[config.mk]
export PLATFORM = asap7
export DESIGN_NAME = opb_register_bank_ppc2simulink
export DESIGN_NICKNAME = d
export VERILOG_FILES = /design/src/rtl/opb_register_bank_ppc2simulink.sv
export SDC_FILE = /design/constraint.sdc
export NUM_CORES = 1
export LEC_CHECK = 0
export ABC_AREA = 1
export BUFFER_PORTS_ARGS = -buffer_cell BUFx4_ASAP7_75t_R
export CAP_MARGIN = 20
export CORE_MARGIN = 1
export CORE_UTILIZATION = 45
export CORNER = BC
export CTS_BUF_LIST = BUFx4_ASAP7_75t_R BUFx8_ASAP7_75t_R
export CTS_CLUSTER_SIZE = 28
export DETAILED_ROUTE_END_ITERATION = 6
export PLACE_DENSITY = 0.7
export SKIP_CTS_REPAIR_TIMING = 1
export SYNTH_ARGS = -nofsm -noshare
export SYNTH_HDL_FRONTEND = slang
export SYNTH_SLANG_ARGS = --single-unit
[constraint.sdc]
# times in ps, capacitances in fF
create_clock -name OPB_Clk -period 345 [get_ports OPB_Clk]
set_input_delay 69 -clock OPB_Clk [delete_from_list [all_inputs] [get_ports OPB_Clk]]
set_output_delay 69 -clock OPB_Clk [all_outputs]
set_load 1 [all_outputs]
[src/rtl/opb_register_bank_ppc2simulink.sv]
// Bank of C_NUM_REGS 32-bit software registers on one OPB slave window, with
// byte-enable writes, readback, per-register write strobes and optional pulse mode.
module opb_register_bank_ppc2simulink #(
  parameter logic [31:0] C_BASEADDR    = 32'h0000_0000,
  parameter logic [31:0] C_HIGHADDR    = 32'h0000_00FF,
  parameter int          C_OPB_AWIDTH  = 32,
  parameter int          C_OPB_DWIDTH  = 32,
  parameter int          C_NUM_REGS    = 4,
  parameter logic [63:0] C_PULSE_MASK  = 64'h0,
  parameter logic [31:0] C_RESET_VALUE = 32'h0
) (
  input  logic                      OPB_Clk,
  input  logic                      OPB_Rst_n,
  input  logic [0:C_OPB_AWIDTH-1]   OPB_ABus,
  input  logic [0:3]                OPB_BE,
  input  logic [0:C_OPB_DWIDTH-1]   OPB_DBus,
  input  logic                      OPB_RNW,
  input  logic                      OPB_select,
  input  logic                      OPB_seqAddr,
  output logic [0:C_OPB_DWIDTH-1]   Sl_DBus,
  output logic                      Sl_xferAck,
  output logic                      Sl_errAck,
  output logic                      Sl_retry,
  output logic                      Sl_toutSup,
  output logic [C_NUM_REGS*32-1:0]  user_data_out,
  output logic [C_NUM_REGS-1:0]     user_data_valid
);

  localparam int IW = (C_NUM_REGS > 1) ? $clog2(C_NUM_REGS) : 1;

  typedef enum logic [1:0] {IDLE, ACK, HOLD} state_t;

  state_t          state;
  logic [31:0]     regs [C_NUM_REGS];
  logic [31:0]     rd_data;
  logic            xfer_ack;
  logic [C_NUM_REGS-1:0] valid;

  logic [31:0]     addr;
  logic [31:0]     offset;
  logic [31:0]     wdata;
  logic [3:0]      be;
  logic            hit;
  logic            in_range;
  logic [IW-1:0]   idx;
  logic            unused_bits;

  // Big-endian bus bit k lands on register bit 31-k, so a plain MSB-aligned copy
  // does the remap; an address below the base wraps far past the window span.
  assign addr     = 32'(OPB_ABus);
  assign wdata    = 32'(OPB_DBus);
  assign be       = OPB_BE;
  assign offset   = addr - C_BASEADDR;
  assign hit      = OPB_select && (offset <= (C_HIGHADDR - C_BASEADDR));
  assign in_range = (offset[31:2] < 30'(C_NUM_REGS));
  assign idx      = offset[IW+1:2];

  assign unused_bits = ^{OPB_seqAddr, offset[1:0], offset[31:IW+2]};

  always_ff @(posedge OPB_Clk or negedge OPB_Rst_n) begin
    if (!OPB_Rst_n) begin
      state    <= IDLE;
      xfer_ack <= 1'b0;
      rd_data  <= 32'h0;
      valid    <= '0;
      for (int i = 0; i < C_NUM_REGS; i++) regs[i] <= C_RESET_VALUE;
    end else begin
      xfer_ack <= 1'b0;
      rd_data  <= 32'h0;
      valid    <= '0;

      // A strobe still high means the pulse register was written last edge.
      for (int i = 0; i < C_NUM_REGS; i++) begin
        if (C_PULSE_MASK[i] && valid[i]) regs[i] <= C_RESET_VALUE;
      end

      case (state)
        IDLE: begin
          if (hit) begin
            state    <= ACK;
            xfer_ack <= 1'b1;
            if (OPB_RNW) begin
              rd_data <= in_range ? regs[idx] : 32'h0;
            end else if (in_range) begin
              valid[idx] <= 1'b1;
              for (int b = 0; b < 4; b++) begin
                if (be[b]) regs[idx][8*b +: 8] <= wdata[8*b +: 8];
              end
            end
          end
        end
        ACK:     state <= HOLD;
        HOLD:    if (!OPB_select) state <= IDLE;
        default: state <= IDLE;
      endcase
    end
  end

  assign Sl_DBus         = rd_data;
  assign Sl_xferAck      = xfer_ack;
  assign Sl_errAck       = 1'b0;
  assign Sl_retry        = 1'b0;
  assign Sl_toutSup      = 1'b0;
  assign user_data_valid = valid;

  for (genvar g = 0; g < C_NUM_REGS; g++) begin : g_out
    assign user_data_out[32*g +: 32] = regs[g];
  end

endmodule

# ---- Yosys cells after proc, flatten, opt, wreduce, memory -nomap -nowiden
# Index checks and enable logic that the tools add are counted.
dict set report totals {
  regBits 167
  in_bits 73
}
dict set report op_classes {
  magnitude_cmp 6
  bitwise_logic 2
  muxes 46
  n_eq_ne 4
  n_reduce_logical 6
}
# op count
set ops {}
lappend ops {{$mux 128} 16}
lappend ops {{$bwmux 128} 4}
lappend ops {{$demux 32 s2} 4}
lappend ops {{$mux 32} 7}
lappend ops {{$bmux 32 s2} 1}
lappend ops {{$le 32x8->1 const B} 1}
lappend ops {{$lt 30x3->1 const B} 1}
lappend ops {{$mux 24} 1}
lappend ops {{$mux 16} 1}
lappend ops {{$mux 4} 4}
lappend ops {{$mux 8} 1}
lappend ops {{$pmux 2 s3} 1}
lappend ops {{$mux 2} 2}
lappend ops {{$ne 2x2->1 const B} 2}
lappend ops {{$reduce_and 4->1} 1}
lappend ops {{$ge 3x3->1 const B} 1}
lappend ops {{$logic_and 1x1->1} 3}
lappend ops {{$lt 2x3->1 const B} 1}
lappend ops {{$lt 3x1->1 const B} 1}
lappend ops {{$mux 1} 3}
lappend ops {{$not 2->3} 1}
lappend ops {{$demux 1 s2} 1}
lappend ops {{$eq 2x1->1 const B} 1}
lappend ops {{$eq 2x2->1 const B} 1}
lappend ops {{other kinds (4)} 4}

# ---- Logic depth before layout (Yosys ltp)
# Gate-level depths: netlist of the first run.
dict set report logic_depth {
  word_depth 25
  depth_mapped 10
}

# ---- Worst setup path after synthesis of the first run
# No wires, ideal clock.
dict set report synth_path {
  path_type {input port to flip-flop}
  startpoint {input OPB_ABus[21] (netlist name)}
  endpoint {register regs (netlist bit user_data_out[10])}
  t_arrival_ps 236.6
  n_path_buf 1
  path_slack_ps 93.4
  cell_stages 9
  required_time_ps 330.0
  path_cell_list {NOR2x1 -> NAND2x1 -> NOR2x1 -> NAND2x1 -> NOR3x1 -> NAND3x1 -> BUFx6f -> NOR3x1 -> NOR2x1}
}
dict set report synth_between {
  elab_chain_len 3
}
# item line_no
set synth_lines {}
lappend synth_lines {{from (decl)} 14} ;# input logic [0:C_OPB_AWIDTH-1] OPB_ABus,
lappend synth_lines {{$le 32x8->1} 54} ;# assign hit = OPB_select && (offset <= (C_HIGHADDR - C_BASEADDR));
lappend synth_lines {{$logic_and 1x1->1} 54}
lappend synth_lines {{$reduce_and 4->1 (no source line) (*)} --}
lappend synth_lines {{to (signal, indexed assignment)} 87} ;# if (be[b]) regs[idx][8*b +: 8] <= wdata[8*b +: 8];
lappend synth_lines {{to (decl)} 34} ;# logic [31:0] regs [C_NUM_REGS];
# Mark *: on every way between the ends. The rest lies on a longest branch, timed or not.
# A chain may end at the register's enable or synchronous reset.

# ---- Worst setup path after layout of the first run
dict set report layout_path {
  startpoint {input OPB_ABus[4] (netlist name)}
  endpoint {register regs (netlist bit user_data_out[58])}
}
# Same word-level chain as after synthesis.

==> flow_summary.yaml, run 1 <==
status:
  run_status: "completed"
floorplanning:
  ios: 241
  die-width_um: 19.9
  die_h_um: 19.9
  row_count: 66
  start_util_pct: 45.3
  coreArea_um2: 319
  dieArea_um2: 396
synthesis:
  yosysTopAreaCell: "DFFASRHQNx1"
  netlist.area_leader.share_pct: 43.9
  yosysUniqueCellTypes: 22
  async_flop_share_pct: 100
  netlist_area_um2: 144
  ys_seq_area_share_pct: 43.9
  ys_top_cells_by_area: "DFFASRHQNx1 (44%), NOR3x1 (11%), AOI21x1 (7.8%)"
  yosysWarnings: 1
  synth.avg_cell_area_um2: 0.146
  synth_seq_cells: 167
  syn_inst: 987
  synth_flop_cell: "DFFASRHQNx1"
global_route:
  grt_first_pass_wirelength_um: 5220
  track_usage_pct: 10.8
  grt_pass1_vias: 9286
  grt-ovfl-total: 0
  grt_max_degree: 75
sta:
  finalSetupTns_ps: 0
  clock.fmax_mhz: 4020
  drv_slew: 0
  fin_crit_sh_pct: 72.2
  worst_pin_slew_ps: 198
  setup_viol: 0
  fin_skew_ps: 4.42
  hold_viol: 0
  finalWorstSetupSlack_ps: 96.0
  rsz0062_at_grt: "false"
  layout_min_cycle_time_ps: 249
  slew_headroom_pct: 38.2
critical_path:
  crit_required_ps: 387
  crit_path_end_kind: "flop"
  cp_slowest_cell: "NAND2x2"
  worst_path_most_repeated_cell: "NAND2x1"
  path_cells: "BUFx4 -> NOR2x1 -> NAND2x1 -> NOR2x1 -> NAND2x2 -> NOR2x2 -> NAND2x1 -> NOR2x2 -> NAND2x2 -> NAND2x1 -> NAND2x1"
  path_max_fanout: 14
  critPathMaxStageDelay_ps: 40
  start_kind: "input pin"
  critPathKind: "in2reg"
  worstPathArrival_ps: 291
power_and_ir_drop:
  pwr_density_cell_nw_per_um2: 6040
  p_sw_share_pct: 35.8
  pwr-share-clk_pct: 51.4
  power.internal_w: 0.000693
  vdd_drop_max_v: 0.00310
  p_leak_nw: 88.7
  p_seq_share_pct: 36.2
  pwr-share-comb_pct: 12.4
  p_switching_w: 0.000386
routing:
  wl_m2_um: 1260
  detail_route.iter0.violations: 155
  finalWirelength_um: 3490
  route.detailed.drc: 0
  ant_nets: 0
  dr.pass1.iters: 4
  routed-wl-m3_um: 1720
  vias_per_cell: 6.79
  num_vias: 10100
  wl_m4_um: 378
  wire_per_inst_um: 2.35
finish:
  layout_commonest_cell: "BUFx4"
  fill_cells: 1687
  syn2layout_area_growth_pct: 23.9
  layout-drive-gt1-share_pct: 25.6
  final_cell_mix: "BUFx4 (238), INVx1 (175), DFFASRHQNx1 (167), TIEHIx1 (167), NOR2x1 (118)"
  diodes: 0
  num-nets-final: 1414
clock_tree:
  path_clk_slew_ps: 14
  cts_tree: "built"
  cts-root-buf: "BUFx4"
  cts_made_buffers: 17
  clk_latency_ps: 60
  cts.htree.levels: 4
  clockBufferDepth: 2
  clock-sinks: 167
place:
  place_congestion: 0.544
  dp_hpwl_um: 2380
  dp_worst_setup_slack_ps: 39.3
  port_buffers: 234
flow_run:
  cap_viol_max_count: 0
min_path:
  hold_class: "in2async"
==> state kept, by name, summed over array words and instances, names as in the netlist <==
name	cells
Sl_xferAck	1
Sl_DBus	32
state	2
user_data_valid	4
user_data_out	128
==> final timing paths <==
check | start | endpoint | slack, ps | depth (start not counted)
min reg2reg | state[1]$_DFFE_PN0P_ | state[1]$_DFFE_PN0P_ | 47 | 2
min in group OPB_Clk | OPB_select | state[1]$_DFFE_PN0P_ | 29 | 3
min | OPB_Rst_n | user_data_out[126]$_DFFE_PN0P_ | 18 | 1
max reg2reg | state[0]$_DFFE_PN0P_ | user_data_out[119]$_DFFE_PN0P_ | 115 | 8
max | OPB_ABus[4] | user_data_out[58]$_DFFE_PN0P_ | 96 | 11
max in group asynchronous | OPB_Rst_n | Sl_DBus[19]$_DFF_PN0_ | 216 | 2
==> logic make-up (layout without fill, tap and decap cells) <==
logic type             Yosys count  after routing  share of synthesized area (%)
AND/OR/NAND/NOR                352            352                           29.0
AO/OA/AOI/OAI                  193            193                           16.2
flip-flops                     167            167                           43.9
other                            2            170                         0.0606
buffers and inverters          273            472                           10.9
==> power by group through the flow <==
| stage | logic [W] | registers [W] | clock network (W) |
|---|---|---|---|
| 6_report | 0.000134 | 0.000391 | 0.000554 |
| 2_1_floorplan | 0.0000884 | 0.000402 | 0 |
| 5_1_grt | 0.000141 | 0.000390 | 0.000580 |
| 3_3_place_gp | 0.000134 | 0.000402 | 0 |
| 4_1_cts | 0.000134 | 0.000391 | 0.000557 |
| 3_5_place_dp | 0.000134 | 0.000402 | 0 |
==> through the flow <==
stage	hold slack [ps]	power, W	instances	area [um2]	util (%)
2_1_floorplan	43.9	0.000490	1155	152	-
3_5_place_dp	46.7	0.000535	1454	174	54.8
3_3_place_gp	45.5	0.000535	1454	174	54.8
6_report	17.7	0.00108	1486	179	56.1
5_1_grt	17.6	0.00111	1486	179	56.1
4_1_cts	26.7	0.00108	1486	179	56.1
==> Yosys cell counts (3+ instances only) <==
cell	instances
AND2x2	4
BUFx2	78
NOR3x2	4
BUFx3	6
DFFASRHQNx1	167
NOR3x1	97
AOI21x1	97
AO22x1	64
BUFx4f	5
NOR2x2	3
NOR2x1	118
OA211x2	32
NAND2x2	6
NAND3x1	36
BUFx6f	8
AND3x1	8
NAND2x1	75
INVx1	175
==> layout make-up <==
cell class                 count  area [um2]  share of cell area [%]
clock inverter                11       0.904                   0.506
tie                          170        7.44                    4.16
clock buffer                  21        3.38                    1.89
timing repair buffer         264        26.9                    15.1
tap                          132        3.85                    2.15
multi-input combinational    545        65.3                    36.5
sequential                   167        63.3                    35.4
inverter                     176        7.71                    4.31
==> routing by layer <==
| metal | track usage [%] | vias up | part of all wire (%) |
|---|---|---|---|
| M1 | - | 3666 | - |
| M2 | 24.4 | 5643 | 36 |
| M3 | 22.1 | 646 | 49 |
| M4 | 3.63 | 129 | 11 |
| M5 | 2.70 | 0 | 3.7 |
| M6 | 0 | 0 | 0 |
| M7 | 0 | - | 0 |
==> worst max-delay path: cells and delay by family <==
kind	cells	cell delay, ps
AND/OR/NAND/NOR	10	195
buffers and inverters	1	15
No activity file was read; power rests on OpenSTA's default activity.
==> run 2, diff against run 1 <==
--- a/config.mk
+++ b/config.mk
@@ -14,7 +14,7 @@
 export CTS_BUF_LIST = BUFx4_ASAP7_75t_R BUFx8_ASAP7_75t_R
 export CTS_CLUSTER_SIZE = 28
 export DETAILED_ROUTE_END_ITERATION = 6
-export PLACE_DENSITY = 0.7
+export PLACE_DENSITY = 0.73
 export SKIP_CTS_REPAIR_TIMING = 1
 export SYNTH_ARGS = -nofsm -noshare
 export SYNTH_HDL_FRONTEND = slang
==> constraint.sdc (replaced) <==
# times in ps, capacitances in fF
create_clock -name OPB_Clk -period 210 [get_ports OPB_Clk]
set_input_delay 42 -clock OPB_Clk [delete_from_list [all_inputs] [get_ports OPB_Clk]]
set_output_delay 42 -clock OPB_Clk [all_outputs]
set_load 1 [all_outputs]
==> run 2 against run 1 <==
First-iteration DRC count is 15% higher. Highest routed layer unchanged. Via count is 2.9% higher. Critical path type is now reg2reg. Worst setup slack worse by 92 ps. Largest power group unchanged. Largest cell class unchanged. Sequential power up 64%. Die area did not move. Final cell count grew 2.8%. Count of clock-buffer cells in the layout grew 1.
==> flow_summary.yaml, run 2 (synthesis results as in run 1) <==
routing:
  finalWirelength_um: 3550
  wire_per_inst_um: 2.32
  vias_per_cell: 6.80
  num_vias: 10400
  route.detailed.drc: 0
  detail_route.iter0.violations: 179
  ant_nets: 0
  dr.pass1.iters: 4
sta:
  setup_viol: 0
  hold_viol: 0
  slew_headroom_pct: 63.7
  rsz0062_at_grt: "true"
  layout_min_cycle_time_ps: 206
  fin_skew_ps: 4.90
  clock.fmax_mhz: 4850
  drv_slew: 0
  fin_hold_ws_ps: 2.58
  worst_pin_slew_ps: 116
  fin_crit_sh_pct: 98.2
global_route:
  track_usage_pct: 11.0
  use_m2_pct: 25.4
  grt.m3_usage_pct: 22.0
  grt_pass1_vias: 9596
  grt_max_degree: 44
  grt_first_pass_wirelength_um: 5350
  grt-ovfl-total: 0
  grt_busiest_layer: "M2"
  use_m4_pct: 3.33
floorplanning:
  die_h_um: 19.9
  die-width_um: 19.9
  dieArea_um2: 396
  ios: 241
  row_count: 66
  coreArea_um2: 319
  start_util_pct: 45.3
critical_path:
  worst_path_most_repeated_cell: "NAND2x2"
  worstPathArrival_ps: 250
  path_max_fanout: 11
  reg2reg_to: "user_data_out[34]$_DFFE_PN0P_"
  reg2reg_slack_ps: 4
  cp_slowest_cell: "DFFASRHQNx1"
  critPathMaxStageDelay_ps: 47
  crit_path_end_kind: "flop"
  ff2ff_path_depth: 9
  crit_required_ps: 254
  path_cells: "AND3x1 -> NAND2x2 -> NOR2x2 -> NAND2x2 -> BUFx3 -> NOR3x2 -> BUFx6f -> AOI21x1 -> NOR2x1"
  r2r_start: "state[1]$_DFFE_PN0P_"
  start_kind: "flop"
  critPathKind: "reg2reg"
clock_tree:
  cts.htree.levels: 4
  clock-sinks: 167
  clockBufferDepth: 2
  cts-root-buf: "BUFx4"
  path_clk_slew_ps: 16
  cts_tree: "built"
  clk_latency_ps: 61
  cts_made_buffers: 17
finish:
  layout-drive-gt1-share_pct: 28.3
  layout.cells.non_filler: 1527
  final_cell_mix: "BUFx4 (238), INVx1 (175), DFFASRHQNx1 (167), TIEHIx1 (167), NOR2x1 (112)"
  syn2layout_area_growth_pct: 27.8
  largest_register_ffs: 128
  fill_cells: 1677
  num-nets-final: 1455
  diodes: 0
  layout_commonest_cell: "BUFx4"
place:
  dp_cells: 1487
  port_buffers: 234
  dp_hpwl_um: 2590
  place_congestion: 0.563
status:
  run_status: "completed"
power_and_ir_drop:
  p_leak_nw: 96.0
  vdd_drop_max_v: 0.00477
  pwr_density_cell_nw_per_um2: 9840
min_path:
  hold_class: "in2async"
flow_run:
  cap_viol_max_count: 0
run 2: changes by cell type in the layout (fill, tap and decap cells not counted), sizes merged:
| cell | previous run | this run |
|---|---|---|
| INV | 187 | 186 |
| BUF | 285 | 327 |
run 2: worst max-delay path by stage:
stage,start,endpoint,slack (ps),depth (start not counted)
after floorplan,OPB_ABus[21],user_data_out[10]$_DFFE_PN0P_,-15,9
after global placement,OPB_ABus[4],user_data_out[123]$_DFFE_PN0P_,-35,11
after detailed placement,OPB_ABus[4],user_data_out[57]$_DFFE_PN0P_,-37,11
after CTS,state[1]$_DFFE_PN0P_,user_data_out[22]$_DFFE_PN0P_,-4,7
after global routing,state[1]$_DFFE_PN0P_,user_data_out[34]$_DFFE_PN0P_,-2,9
final,state[1]$_DFFE_PN0P_,user_data_out[34]$_DFFE_PN0P_,4,9
run 2: where the power goes:
group	switching, W	leakage, nW	internal [W]	total, W
Clock	0.000472	3.70	0.000463	0.000935
Combinational	0.000170	75.7	0.0000694	0.000240
Sequential	0.0000000000237	16.6	0.000642	0.000642
run 2: worst max-delay path, delay by kind of cell, from the launching register on:
kind	cells	cell delay (ps)
simple gates	6	85
flops	1	47
compound gates	1	10
buf+inv	2	40
run 2: layout make-up:
class / instances / area [um2] / share of cell area, %
tap: 132 / 3.85 / 2.09
tie: 170 / 7.44 / 4.03
clock inverter: 10 / 0.875 / 0.474
multi-input combinational: 545 / 65.8 / 35.7
timing repair buffer: 305 / 32.0 / 17.3
sequential: 167 / 63.3 / 34.3
clock buffer: 22 / 3.56 / 1.93
inverter: 176 / 7.71 / 4.18
run 2: routing by layer:
layer	vias up	wire [um]
M7	-	0
M6	0	0
M5	0	142
M4	147	406
M3	755	1730
M2	5727	1270
M1	3747	-
run 2: per-stage QoR:
stage	util [%]	TNS, ps	setup WS (ps)	power [W]	instance area, um2
2_1_floorplan	-	-1307	-14.6	0.000806	152
3_3_place_gp	56.3	-3735	-35.0	0.000896	179
3_5_place_dp	56.3	-3947	-36.6	0.000897	179
4_1_cts	57.6	-84.1	-3.98	0.00182	184
5_1_grt	57.9	-13.1	-2.21	0.00187	185
6_report	57.9	0	3.81	0.00182	185
